<file path="config.mk">
export PLATFORM = ihp-sg13g2
export DESIGN_NAME = alu_op_sequencer_flat
export DESIGN_NICKNAME = d
export VERILOG_FILES = /design/src/rtl/alu_seq_pkg.sv /design/src/rtl/alu_op_sequencer_if.sv /design/src/rtl/alu_seq_regfile.sv /design/src/rtl/alu_op_sequencer.sv /design/src/flat_wrapper.sv
export SDC_FILE = /design/constraint.sdc
export NUM_CORES = 1
export LEC_CHECK = 0
export BUFFER_PORTS_ARGS = -buffer_cell sg13g2_buf_2
export CELL_PAD_IN_SITES_DETAIL_PLACEMENT = 1
export CELL_PAD_IN_SITES_GLOBAL_PLACEMENT = 2
export CORE_ASPECT_RATIO = 1.4
export CORE_MARGIN = 24
export CORE_UTILIZATION = 35
export DETAILED_ROUTE_END_ITERATION = 6
export PLACE_DENSITY_LB_ADDON = 0.15
export SYNTH_ARGS = -nofsm -noshare
export SYNTH_HDL_FRONTEND = slang
export SYNTH_SLANG_ARGS = --single-unit
</file>
<file path="constraint.sdc">
create_clock -name clk -period 1.6 [get_ports clk]
set_input_delay 0.08 -clock clk [delete_from_list [all_inputs] [get_ports clk]]
set_output_delay 0.08 -clock clk [all_outputs]
set_load 0.05 [all_outputs]
</file>
<file path="src/rtl/alu_seq_pkg.sv">
// alu_seq_pkg: shared types and constants for the ALU issue/writeback sequencer.
// Optional feature macro: ALU_SEQ_IMM_EN (immediate B operand).
package alu_seq_pkg;

    localparam int DW   = 8;   // datapath width, equals the ALU width
    localparam int NREG = 4;   // register-file depth
    localparam int AW   = 2;   // register index width

    // ALU opcodes as forwarded on ALUSel; 3'b010 and 3'b011 also select SUB.
    localparam logic [2:0] OP_ADD = 3'b000;
    localparam logic [2:0] OP_SUB = 3'b001;
    localparam logic [2:0] OP_OR  = 3'b100;
    localparam logic [2:0] OP_NOR = 3'b101;
    localparam logic [2:0] OP_AND = 3'b110;
    localparam logic [2:0] OP_XOR = 3'b111;

    typedef logic [DW-1:0] data_t;
    typedef logic [AW-1:0] addr_t;

    typedef enum logic [1:0] {
        IDLE = 2'd0,
        EXEC = 2'd1,
        WB   = 2'd2
    } state_t;

endpackage

</file>
<file path="src/rtl/alu_op_sequencer_if.sv">
// alu_op_sequencer_if: instruction, load, ALU and debug signals of the sequencer.
// ImmSel/Imm exist only when ALU_SEQ_IMM_EN is defined.
interface alu_op_sequencer_if;
    import alu_seq_pkg::*;

    logic       InstrValid;
    logic       InstrReady;
    logic [2:0] Opcode;
    addr_t      Rd;
    addr_t      Rs1;
    addr_t      Rs2;
`ifdef ALU_SEQ_IMM_EN
    logic       ImmSel;
    data_t      Imm;
`endif
    logic       LoadEn;
    addr_t      LoadAddr;
    data_t      LoadData;
    data_t      A;
    data_t      B;
    logic [2:0] ALUSel;
    data_t      Result;
    logic       ZFlag;
    logic       Done;
    logic       ZReg;
    addr_t      DbgAddr;
    data_t      DbgData;

`ifdef ALU_SEQ_IMM_EN
    // Instruction source, ALU and debug host side.
    modport master (
        output InstrValid, Opcode, Rd, Rs1, Rs2, ImmSel, Imm,
        output LoadEn, LoadAddr, LoadData, Result, ZFlag, DbgAddr,
        input  InstrReady, A, B, ALUSel, Done, ZReg, DbgData
    );
    // Sequencer side.
    modport slave (
        input  InstrValid, Opcode, Rd, Rs1, Rs2, ImmSel, Imm,
        input  LoadEn, LoadAddr, LoadData, Result, ZFlag, DbgAddr,
        output InstrReady, A, B, ALUSel, Done, ZReg, DbgData
    );
`else
    // Instruction source, ALU and debug host side.
    modport master (
        output InstrValid, Opcode, Rd, Rs1, Rs2,
        output LoadEn, LoadAddr, LoadData, Result, ZFlag, DbgAddr,
        input  InstrReady, A, B, ALUSel, Done, ZReg, DbgData
    );
    // Sequencer side.
    modport slave (
        input  InstrValid, Opcode, Rd, Rs1, Rs2,
        input  LoadEn, LoadAddr, LoadData, Result, ZFlag, DbgAddr,
        output InstrReady, A, B, ALUSel, Done, ZReg, DbgData
    );
`endif

endinterface

</file>
<file path="src/rtl/alu_seq_regfile.sv">
// alu_seq_regfile: 4x8 register file, one synchronous write port,
// two combinational operand reads and one combinational debug read.
module alu_seq_regfile
    import alu_seq_pkg::*;
(
    input  logic  clk,
    input  logic  rst,
    input  logic  we,
    input  addr_t waddr,
    input  data_t wdata,
    input  addr_t raddr1,
    input  addr_t raddr2,
    input  addr_t dbg_addr,
    output data_t rdata1,
    output data_t rdata2,
    output data_t dbg_data
);

    data_t regs [NREG];

    // Write port; every register clears on reset.
    // NOTE: this storage is reset explicitly because software relies on R[i]=0
    // after reset; a larger RAM would normally be left unreset.
    always_ff @(posedge clk) begin
        if (rst) begin
            for (int i = 0; i < NREG; i++) begin
                regs[i] <= '0;
            end
        end else if (we) begin
            regs[waddr] <= wdata;
        end
    end

    assign rdata1   = regs[raddr1];
    assign rdata2   = regs[raddr2];
    assign dbg_data = regs[dbg_addr];

endmodule

</file>
<file path="src/rtl/alu_op_sequencer.sv">
// alu_op_sequencer: three-state issue/writeback stage in front of the 8-bit ALU.
// Optional feature macro: ALU_SEQ_IMM_EN selects Imm as the B operand when ImmSel=1.
module alu_op_sequencer
    import alu_seq_pkg::*;
(
    input  logic               clk,
    input  logic               rst,
    alu_op_sequencer_if.slave  bus
);

    state_t     state, state_nxt;
    logic       instr_ready;
    logic       accept;
    logic       wb_en;
    logic       load_ok;
    addr_t      rd_q;
    data_t      a_q, b_q;
    logic [2:0] alusel_q;
    logic       done_q;
    logic       zreg_q;
    data_t      rs1_data, rs2_data, b_sel;
    logic       rf_we;
    addr_t      rf_waddr;
    data_t      rf_wdata;

    // State register; reset returns to IDLE and abandons any pending writeback.
    // NOTE: sequential state uses non-blocking assignments so every flop samples
    // pre-edge values regardless of evaluation order.
    always_ff @(posedge clk) begin
        if (rst) state <= IDLE;
        else     state <= state_nxt;
    end

    // Next-state and per-state strobes.
    // NOTE: every output gets a default first so no path leaves one unassigned,
    // which would infer a latch.
    always_comb begin
        state_nxt   = state;
        instr_ready = 1'b0;
        accept      = 1'b0;
        wb_en       = 1'b0;
        load_ok     = 1'b0;
        unique case (state)
            IDLE: begin
                instr_ready = 1'b1;
                load_ok     = bus.LoadEn;
                if (bus.InstrValid) begin
                    accept    = 1'b1;
                    state_nxt = EXEC;
                end
            end
            EXEC: begin
                wb_en     = 1'b1;
                state_nxt = WB;
            end
            WB:      state_nxt = IDLE;
            default: state_nxt = IDLE;
        endcase
    end

`ifdef ALU_SEQ_IMM_EN
    assign b_sel = bus.ImmSel ? bus.Imm : rs2_data;
`else
    assign b_sel = rs2_data;
`endif

    // Writeback (EXEC only) and direct load (IDLE only) never overlap.
    assign rf_we    = wb_en | load_ok;
    assign rf_waddr = wb_en ? rd_q       : bus.LoadAddr;
    assign rf_wdata = wb_en ? bus.Result : bus.LoadData;

    alu_seq_regfile u_regfile (
        .clk      (clk),
        .rst      (rst),
        .we       (rf_we),
        .waddr    (rf_waddr),
        .wdata    (rf_wdata),
        .raddr1   (bus.Rs1),
        .raddr2   (bus.Rs2),
        .dbg_addr (bus.DbgAddr),
        .rdata1   (rs1_data),
        .rdata2   (rs2_data),
        .dbg_data (bus.DbgData)
    );

    // Operand capture at accept, flag capture and Done pulse at writeback.
    always_ff @(posedge clk) begin
        if (rst) begin
            a_q      <= '0;
            b_q      <= '0;
            alusel_q <= OP_ADD;
            rd_q     <= '0;
            done_q   <= 1'b0;
            zreg_q   <= 1'b0;
        end else begin
            if (accept) begin
                a_q      <= rs1_data;
                b_q      <= b_sel;
                alusel_q <= bus.Opcode;
                rd_q     <= bus.Rd;
            end
            done_q <= wb_en;
            if (wb_en) zreg_q <= bus.ZFlag;
        end
    end

    assign bus.InstrReady = instr_ready;
    assign bus.A          = a_q;
    assign bus.B          = b_q;
    assign bus.ALUSel     = alusel_q;
    assign bus.Done       = done_q;
    assign bus.ZReg       = zreg_q;

endmodule
</file>
<file path="src/flat_wrapper.sv">
// flat-port wrapper written by rule: the top's interface ports become plain ports
module alu_op_sequencer_flat import alu_seq_pkg::*;
  (clk, rst, bus_InstrValid, bus_Opcode, bus_Rd, bus_Rs1, bus_Rs2, bus_LoadEn, bus_LoadAddr, bus_LoadData, bus_Result, bus_ZFlag, bus_DbgAddr, bus_InstrReady, bus_A, bus_B, bus_ALUSel, bus_Done, bus_ZReg, bus_DbgData);
  alu_op_sequencer_if bus_i ();
  input  logic clk;
  input  logic rst;
  input wire logic [$bits(bus_i.InstrValid)-1:0] bus_InstrValid;
  input wire logic [$bits(bus_i.Opcode)-1:0] bus_Opcode;
  input wire logic [$bits(bus_i.Rd)-1:0] bus_Rd;
  input wire logic [$bits(bus_i.Rs1)-1:0] bus_Rs1;
  input wire logic [$bits(bus_i.Rs2)-1:0] bus_Rs2;
  input wire logic [$bits(bus_i.LoadEn)-1:0] bus_LoadEn;
  input wire logic [$bits(bus_i.LoadAddr)-1:0] bus_LoadAddr;
  input wire logic [$bits(bus_i.LoadData)-1:0] bus_LoadData;
  input wire logic [$bits(bus_i.Result)-1:0] bus_Result;
  input wire logic [$bits(bus_i.ZFlag)-1:0] bus_ZFlag;
  input wire logic [$bits(bus_i.DbgAddr)-1:0] bus_DbgAddr;
  output wire logic [$bits(bus_i.InstrReady)-1:0] bus_InstrReady;
  output wire logic [$bits(bus_i.A)-1:0] bus_A;
  output wire logic [$bits(bus_i.B)-1:0] bus_B;
  output wire logic [$bits(bus_i.ALUSel)-1:0] bus_ALUSel;
  output wire logic [$bits(bus_i.Done)-1:0] bus_Done;
  output wire logic [$bits(bus_i.ZReg)-1:0] bus_ZReg;
  output wire logic [$bits(bus_i.DbgData)-1:0] bus_DbgData;
  assign bus_i.InstrValid = bus_InstrValid;
  assign bus_i.Opcode = bus_Opcode;
  assign bus_i.Rd = bus_Rd;
  assign bus_i.Rs1 = bus_Rs1;
  assign bus_i.Rs2 = bus_Rs2;
  assign bus_i.LoadEn = bus_LoadEn;
  assign bus_i.LoadAddr = bus_LoadAddr;
  assign bus_i.LoadData = bus_LoadData;
  assign bus_i.Result = bus_Result;
  assign bus_i.ZFlag = bus_ZFlag;
  assign bus_i.DbgAddr = bus_DbgAddr;
  assign bus_InstrReady = bus_i.InstrReady;
  assign bus_A = bus_i.A;
  assign bus_B = bus_i.B;
  assign bus_ALUSel = bus_i.ALUSel;
  assign bus_Done = bus_i.Done;
  assign bus_ZReg = bus_i.ZReg;
  assign bus_DbgData = bus_i.DbgData;
  alu_op_sequencer u_core (.clk(clk), .rst(rst), .bus(bus_i));
endmodule
</file>
==> impl_metrics.py, run 1 <==
metrics = {
    "global_route": {
        "overflow": 0,
        "grt_pass1_vias": 2525,
        "grt_util_all_layers": 0.0516,
        "grt_max_degree": 17,
        "antenna_found_initial": 0,
        "grt_first_pass_wirelength_um": 17100,
    },
    "logic_synthesis": {
        "yosysTopAreaCell": "dfrbpq_1",
        "synth_area_leaders": "dfrbpq_1 49%, mux4_1 16%, mux2_1 13%",
        "synth_top_area_frac": 0.485,
        "yosysMostFrequentCell": "dfrbpq_1",
        "synth_compound_area_frac": 0.0489,
        "synthCells": 254,
        "syn_area_mm2": 0.00575,
        "synth-seq-cells": 57,
        "synth_comb_area_leader": "multiplexers",
        "synth_xor_xnor_area_share": 0,
        "synthFlopType": "dfrbpq_1",
        "ys_top_cells_by_count": "57 x dfrbpq_1, 45 x nor2b_1, 41 x mux2_1",
        "synth_cell_types": 21,
        "synthMuxAreaShare": 0.295,
        "synth.avg_cell_area_um2": 22.6,
        "yosysSeqAreaShare": 0.485,
        "synth-simple-area-share": 0.137,
        "ys_warn_count": 1,
    },
    "worst_setup_path": {
        "cpMostUsedCell": "mux2_1",
        "reg2regPathDepth": 5,
        "path_delay_family": "simple AND/OR/NAND/NOR gates",
        "start_kind": "register",
        "cpPeakStageDelay_ns": 0.26,
        "slowest_stage": "dfrbpq_1",
        "r2r-end": "u_core.u_regfile.regs[0][5]",
        "end_kind": "register",
        "cp.required_ns": 1.77,
        "r2r_slack_ns": 0.38,
        "arrival_ns": 1.39,
        "worst-setup-path-type": "reg -> reg",
        "cp.buffers_inverters": 1,
        "path_cells": "nand2b_2 -> buf_1 -> mux2_1 -> nor2b_1 -> mux2_1",
        "worstPathMaxFanout": 8,
        "reg2reg_from": "u_core.state[0]",
    },
    "cells_and_area": {
        "drive_gt1_frac": 0.226,
        "area_delta_synth_final_pct": 30.7,
        "n_antenna_cell": 0,
        "fill_cells": 1022,
        "final-seq-area_mm2": 0.00279,
        "multi_input_area_mm2": 0.00277,
        "fin_nets": 427,
    },
    "floorplan": {
        "initial_core_util": 0.361,
        "taps": 0,
        "row_count": 39,
        "dieArea_mm2": 0.0312,
        "chipWidth_um": 156,
        "die_y_um": 200,
        "io_pins": 64,
        "core-area_mm2": 0.0159,
    },
    "clocking": {
        "cts.sinks": 57,
        "clock_latency_ns": 0.29,
        "cts-root-buf": "buf_8",
        "clk_pin_slew_ns": 0.03,
        "cts_buffers": 17,
        "cts_resized": 0,
        "cts_tree": "built",
        "htreeDepth": 4,
        "clock_tree.buffer_depth": 2,
    },
    "route": {
        "vias_per_cell": 5.25,
        "wl_per_cell_um": 27.5,
        "route.metal3.wl_um": 5060,
        "wl_um": 10900,
        "via_count": 2088,
        "drcViolationCount": 0,
        "drt-pass1-iter-count": 4,
        "wl_metal4_um": 92,
        "drt_iter0_markers": 49,
        "wl_metal2_um": 5790,
        "final_antenna_net_count": 0,
    },
    "place": {
        "port_buffers": 63,
        "place_ws_ns": 0.398,
        "finalWeightedCongestion": 0.533,
        "place_hpwl_um": 8750,
    },
    "timing": {
        "worst_slack_ns": 0.378,
        "period_share": 0.764,
        "fmax_ghz": 0.818,
        "tightest_slew_ns": 0.349,
        "drv_fanout": 1,
        "hold-worst-slack_ns": 0.0459,
        "min_period_ns": 1.22,
        "final-hold-violation-count": 0,
        "slew_violations": 0,
        "rsz0062_at_grt": "no",
        "finalSetupTns_ns": 0,
        "max_slew_margin": 0.861,
        "setup_viol": 0,
        "finClkSkew_ns": 0.00723,
    },
    "worst_hold_path": {
        "whs_path_depth": 3,
        "hold_path.class": "in -> reg",
        "min-delay-start": "bus_InstrValid",
        "hold_path_end": "u_core.state[0]",
    },
    "run_status": {
        "status": "finished, violations left",
        "violations": "max-fanout violations",
    },
    "power_and_ir_drop": {
        "power-per-cell-area_mw_per_mm2": 596,
        "irDropWorstVdd_mv": 7.20,
        "p_leak_nw": 547,
    },
    "run": {
        "drv_cap": 0,
    },
}
[power breakdown]
group | switching [mW] | internal [mW]
clock | 0.550 | 1.50
sequential | 0.0307 | 2.01
combinational | 0.179 | 0.208
total | 0.760 | 3.72
[registers in the layout, summed over array words and instances (netlist names)]
register / count
u_core.u_regfile.regs: 32
u_core.bus.A: 8
u_core.bus.B: 8
u_core.bus.ALUSel: 3
u_core.rd_q: 2
u_core.state: 2
u_core.bus.Done: 1
u_core.bus.ZReg: 1
[area by class of cell]
cell class                 instances  area share
clock inverter                     7     0.00507
clock buffer                      17      0.0997
tie                               57      0.0550
timing repair buffer              81       0.101
sequential                        57       0.372
multi-input combinational        179       0.368
[kinds of logic after synthesis]
group	Yosys count
buffers and inverters	17
AND/OR/NAND/NOR	88
AO/OA/AOI/OAI	24
other	1
multiplexers	67
flip-flops	57
[worst reg2reg max path, delay by kind of cell, from the launching register on]
family,cells,stage delay [ns]
mux,2,0.31
flops,1,0.26
simple gates,2,0.36
buf+inv,1,0.17
[cells in the final DEF (no fill, tap or decap), types with 13 or more instances in the layout]
master,netlist,final
dfrbpq_1,57,57
nor2b_1,45,45
mux4_1,24,24
a21o_1,16,16
tiehi,1,57
nand2_1,13,13
mux2_1,41,41
buf_16,0,16
buf_2,5,63
and2_1,17,17
[per-layer routing]
metal	global-route usage	up-vias	share of wire
Metal3	0.0862	8	0.46
Metal1	-	1200	-
Metal4	0	0	0.0084
Metal5	0	-	0
Metal2	0.124	880	0.53
[stage by stage]
step / cells / cell area (µm²) / utilization / total power [mW]
after floorplan: 310 / 6160 / - / 2.35
after global placement: 368 / 6630 / 0.416 / 2.43
after detailed placement: 368 / 6630 / 0.416 / 2.44
after CTS: 398 / 7520 / 0.472 / 4.53
after global routing: 398 / 7520 / 0.472 / 4.63
final: 398 / 7520 / 0.472 / 4.48
[timing repair]
action,in CTS,in global routing
endpoints found under the hold margin,6,0
hold buffers,6,0
setup buffers,0,0
[how the worst max path moves through the flow]
stage,start,endpoint,slack [ns],cells after the start
finish,u_core.state[0],u_core.u_regfile.regs[0][5],0.38,5
global route,u_core.state[0],u_core.u_regfile.regs[2][5],0.26,5
CTS,u_core.state[0],u_core.u_regfile.regs[0][5],0.36,5
detailed placement,u_core.state[0],u_core.u_regfile.regs[0][5],0.40,5
global placement,u_core.state[0],u_core.u_regfile.regs[2][6],0.43,5
floorplan,u_core.state[0],u_core.bus.A[2],0.51,5
Power figures use the tool's default switching activity.
==> inputs of run 2 (changes only) <==
- clock period: 1.6 -> 1.1 ns (I/O delays scaled with it)
==> impl_metrics.py, run 2 (synthesis gave the netlist of run 1 again) <==
metrics = {
    "cells_and_area": {
        "final_cell_mix": "66 x buf_2, 57 x tiehi, 56 x dfrbpq_1, 44 x nor2b_1, 41 x mux2_1",
        "largest_register_ffs": 32,
        "final_common_cell": "buf_2",
        "final-seq-area_mm2": 0.00279,
        "instances_no_fill": 407,
        "design_area_mm2": 0.00764,
        "n_antenna_cell": 0,
        "area_delta_synth_final_pct": 32.8,
        "drive_gt1_frac": 0.243,
        "top_register": "u_core.u_regfile.regs",
        "fill_cells": 1018,
        "fin_nets": 436,
        "multi_input_area_mm2": 0.00277,
    },
    "power_and_ir_drop": {
        "power-per-cell-area_mw_per_mm2": 860,
        "p_sw_mw": 1.14,
        "pwr-share-comb": 0.089,
        "p_seq_frac": 0.452,
        "irDropWorstVdd_mv": 5.56,
        "p_clk_frac": 0.460,
        "p_leak_nw": 539,
        "p_sw_frac": 0.174,
        "intPower_mw": 5.43,
    },
    "place": {
        "placed_cells": 376,
        "finalWeightedCongestion": 0.532,
        "place_ws_ns": 0.0287,
        "place_hpwl_um": 9010,
        "place_area_mm2": 0.00673,
        "port_buffers": 63,
    },
    "run_status": {
        "status": "finished, violations left",
        "violations": "max-fanout violations",
    },
    "timing": {
        "tightest_slew_ns": 0.263,
        "drv_fanout": 1,
        "rsz0062_at_grt": "no",
        "slew_violations": 0,
        "period_share": 0.907,
        "setup_viol": 0,
        "fmax_ghz": 1.00,
        "min_period_ns": 0.998,
        "max_slew_margin": 0.895,
        "hold-worst-slack_ns": 0.0320,
        "worst_slack_ns": 0.102,
        "finalSetupTns_ns": 0,
        "final-hold-violation-count": 0,
        "finClkSkew_ns": 0.00341,
    },
    "worst_setup_path": {
        "worstSetupStartpoint": "u_core.state[1]",
        "slowest_stage": "dfrbpq_1",
        "start_kind": "register",
        "cp.buffers_inverters": 1,
        "path_cells": "nand2b_2 -> buf_2 -> mux2_1 -> nor2b_1 -> mux2_1",
        "worst-path-stages": 5,
        "worstPathMaxFanout": 5,
        "reg2regPathDepth": 5,
        "end_kind": "register",
        "worst-setup-path-type": "reg -> reg",
        "path_delay_family": "multiplexers",
        "cp.required_ns": 1.28,
        "cpPeakStageDelay_ns": 0.21,
        "arrival_ns": 1.17,
        "cpMostUsedCell": "mux2_1",
        "reg2reg_from": "u_core.state[1]",
    },
    "floorplan": {
        "taps": 0,
        "row_count": 39,
        "initial_core_util": 0.361,
        "chipWidth_um": 156,
        "die_y_um": 200,
        "io_pins": 64,
        "dieArea_mm2": 0.0312,
        "core-area_mm2": 0.0159,
    },
    "clocking": {
        "htreeDepth": 4,
        "cts.sinks": 57,
        "cts-root-buf": "buf_8",
        "clock_latency_ns": 0.29,
        "cts_buffers": 17,
        "cts_tree": "built",
        "clock_tree.buffer_depth": 2,
        "clk_pin_slew_ns": 0.03,
    },
    "route": {
        "via_count": 2139,
        "wl_um": 11400,
        "drcViolationCount": 0,
        "final_antenna_net_count": 0,
        "drt-pass1-iter-count": 4,
        "drt_iter0_markers": 53,
        "vias_per_cell": 5.26,
        "wl_per_cell_um": 28.0,
    },
    "global_route": {
        "grt_first_pass_wirelength_um": 17600,
        "antenna_found_initial": 0,
        "grt_pass1_vias": 2550,
        "grt_util_all_layers": 0.0541,
        "overflow": 0,
        "grt_max_degree": 17,
    },
    "run": {
        "drv_cap": 0,
    },
    "worst_hold_path": {
        "hold_path.class": "in -> reg",
        "whs_path_depth": 3,
        "min-delay-start": "bus_ZFlag",
    },
}
[run 2: path summary, 6_finish.rpt]
kind	endpoint	slack (ns)
hold / removal	u_core.bus.ZReg	0.03
hold reg to reg	u_core.bus.ALUSel[0]	0.30
setup reg to reg	u_core.u_regfile.regs[0][6]	0.10
setup / recovery	u_core.u_regfile.regs[0][6]	0.10
[run 2: routing by layer]
layer,wire [µm],part of all wire,track usage
Metal5,0,0,0
Metal4,6,0.00053,0
Metal3,5300,0.46,0.0875
Metal2,6110,0.54,0.133
[run 2: metrics by stage]
stage	power, mW	utilization
2_1_floorplan	3.41	-
3_3_place_gp	3.55	0.423
3_5_place_dp	3.56	0.423
4_1_cts	6.63	0.479
5_1_grt	6.80	0.480
6_report	6.57	0.480
[run 2: what timing repair did]
item / 4_1_cts / 5_1_grt
resized for setup: 0 / 3
hold endpoints to repair: 7 / 0
setup endpoints to repair: 0 / 25
hold buffers: 7 / 0
setup buffers: 0 / 0
[run 2: layout make-up]
class                           instances  share of cell area
Sequential cell                        57               0.366
Tie cell                               57              0.0542
Clock inverter                          7             0.00499
Timing Repair Buffer                   90               0.114
Clock buffer                           17              0.0981
Multi-Input combinational cell        179               0.362
[run 2: worst min-delay path, stage by stage]
cell	delay, ns
buf_2	0.06
mux2_1	0.11
nor2b_1	0.07
[run 2: power by group through the flow]
stage                     clock network [mW]  registers (mW)  logic [mW]
final                                   3.02            2.97       0.582
after global routing                    3.20            2.98       0.628
after CTS                               3.07            2.97       0.586
after detailed placement                   0            2.99       0.570
after global placement                     0            2.99       0.566
after floorplan                            0            3.01       0.405
==> inputs of run 3 (changes only) <==
- CORE_ASPECT_RATIO: 1.4 -> not set
- MAX_ROUTING_LAYER: not set -> Metal4
==> impl_metrics.py, run 3 (synthesis gave the netlist of run 1 again) <==
metrics = {
    "route": {
        "final_antenna_net_count": 0,
        "via_count": 2179,
        "wl_um": 11200,
        "vias_per_cell": 5.31,
        "route.metal3.wl_um": 5520,
        "drt_iter0_markers": 78,
        "wl_per_cell_um": 27.4,
        "drcViolationCount": 0,
        "drt-pass1-iter-count": 4,
        "wl_metal4_um": 0,
        "wl_metal2_um": 5700,
    },
    "timing": {
        "max_slew_margin": 0.916,
        "drv_fanout": 1,
        "slew_violations": 0,
        "finClkSkew_ns": 0.00260,
        "rsz0062_at_grt": "no",
        "min_period_ns": 1.02,
        "tightest_slew_ns": 0.210,
        "setup_viol": 0,
        "final-hold-violation-count": 0,
        "fmax_ghz": 0.979,
        "worst_slack_ns": 0.0788,
        "period_share": 0.928,
    },
    "clocking": {
        "cts_buffers": 17,
        "cts_tree": "built",
        "cts-root-buf": "buf_4",
        "cts.sinks": 57,
        "clk_pin_slew_ns": 0.03,
        "clock_latency_ns": 0.33,
        "clock_tree.buffer_depth": 2,
        "htreeDepth": 4,
    },
    "cells_and_area": {
        "instances_no_fill": 410,
        "multi_input_area_mm2": 0.00277,
        "fin_nets": 439,
        "final_cell_mix": "67 x buf_2, 57 x tiehi, 56 x dfrbpq_1, 44 x nor2b_1, 40 x mux2_1",
        "largest_register_ffs": 32,
        "drive_gt1_frac": 0.249,
        "utilization": 0.457,
        "fill_cells": 1062,
        "final-seq-area_mm2": 0.00279,
        "n_antenna_cell": 0,
        "area_delta_synth_final_pct": 27.2,
        "design_area_mm2": 0.00731,
        "final_common_cell": "buf_2",
        "top_register": "u_core.u_regfile.regs",
    },
    "global_route": {
        "grt_pass1_vias": 2588,
        "grt_first_pass_wirelength_um": 17400,
        "overflow": 0,
        "grt_util_all_layers": 0.0718,
        "antenna_found_initial": 0,
        "grt_max_degree": 17,
    },
    "power_and_ir_drop": {
        "irDropWorstVdd_mv": 4.48,
        "power-per-cell-area_mw_per_mm2": 724,
        "p_leak_nw": 551,
    },
    "floorplan": {
        "die_y_um": 176,
        "core-area_mm2": 0.0160,
        "taps": 0,
        "chipWidth_um": 176,
        "initial_core_util": 0.360,
        "dieArea_mm2": 0.0310,
        "row_count": 33,
        "io_pins": 64,
    },
    "place": {
        "place_hpwl_um": 8840,
        "placed_cells": 375,
        "port_buffers": 63,
        "finalWeightedCongestion": 0.615,
        "place_area_mm2": 0.00670,
        "place_ws_ns": -0.0657,
    },
    "run": {
        "drv_cap": 0,
    },
    "worst_setup_path": {
        "r2r_slack_ns": 0.08,
        "arrival_ns": 1.23,
        "worstPathMaxFanout": 8,
        "cp.required_ns": 1.31,
        "end_kind": "register",
        "start_kind": "register",
        "worst-setup-path-type": "reg -> reg",
    },
    "worst_hold_path": {
        "hold_path.class": "in -> reg",
    },
    "run_status": {
        "violations": "max-fanout violations",
        "status": "finished, violations left",
    },
}
run 3: worst paths after layout:
check | start | to | cells past startpoint
worst max-delay path | u_core.state[1] | u_core.u_regfile.regs[0][6] | 5
worst min-delay path | bus_LoadData[2] | u_core.u_regfile.regs[1][2] | 3
worst max register to register | u_core.state[1] | u_core.u_regfile.regs[0][6] | 5
worst min register to register | u_core.bus.ALUSel[2] | u_core.bus.ALUSel[2] | 2
run 3: what timing repair did:
| action | in CTS | in global routing |
|---|---|---|
| hold endpoints to repair | 8 | 0 |
| pin swaps | 0 | 1 |
| hold buffers | 8 | 0 |
| setup buffers | 2 | 1 |
| resized for setup | 0 | 6 |
| setup endpoints to repair | 8 | 26 |
run 3: worst max-delay path, stage by stage, from the launching register on:
cell and delay (ns):
dfrbpq_1 0.24, nand2b_2 0.12, buf_4 0.12, mux2_1 0.20
nor2b_2 0.11, mux2_1 0.11
run 3: final cells by class:
type                    instances  area share
flip-flops and latches         57       0.382
multi-input cells             179       0.379
repair buffers                 93       0.124
tie cells                      57      0.0566
clock buffers                  17      0.0536
clock inverters                 7     0.00521
run 3: through the flow:
step | hold slack [ns] | setup TNS [ns] | power (mW)
after floorplan | 0.161 | 0 | 3.41
after detailed placement | 0.230 | -0.459 | 3.56
after global placement | 0.227 | -0.0709 | 3.55
after CTS | 0.0333 | 0 | 5.35
final | 0.0421 | 0 | 5.29
after global routing | 0.0358 | 0 | 5.50
run 3: power breakdown:
group,internal [mW],total (mW),switching [mW]
combinational,0.320,0.586,0.266
sequential,2.92,2.96,0.0458
clock,1.11,1.74,0.631
total,4.35,5.29,0.943
run 3: routing by layer:
| metal | GRT usage | up-vias | share of wire |
|---|---|---|---|
| Metal1 | - | 1221 | - |
| Metal2 | 0.117 | 958 | 0.51 |
| Metal3 | 0.0919 | 0 | 0.49 |
| Metal4 | 0 | 0 | 0 |
| Metal5 | - | - | 0 |
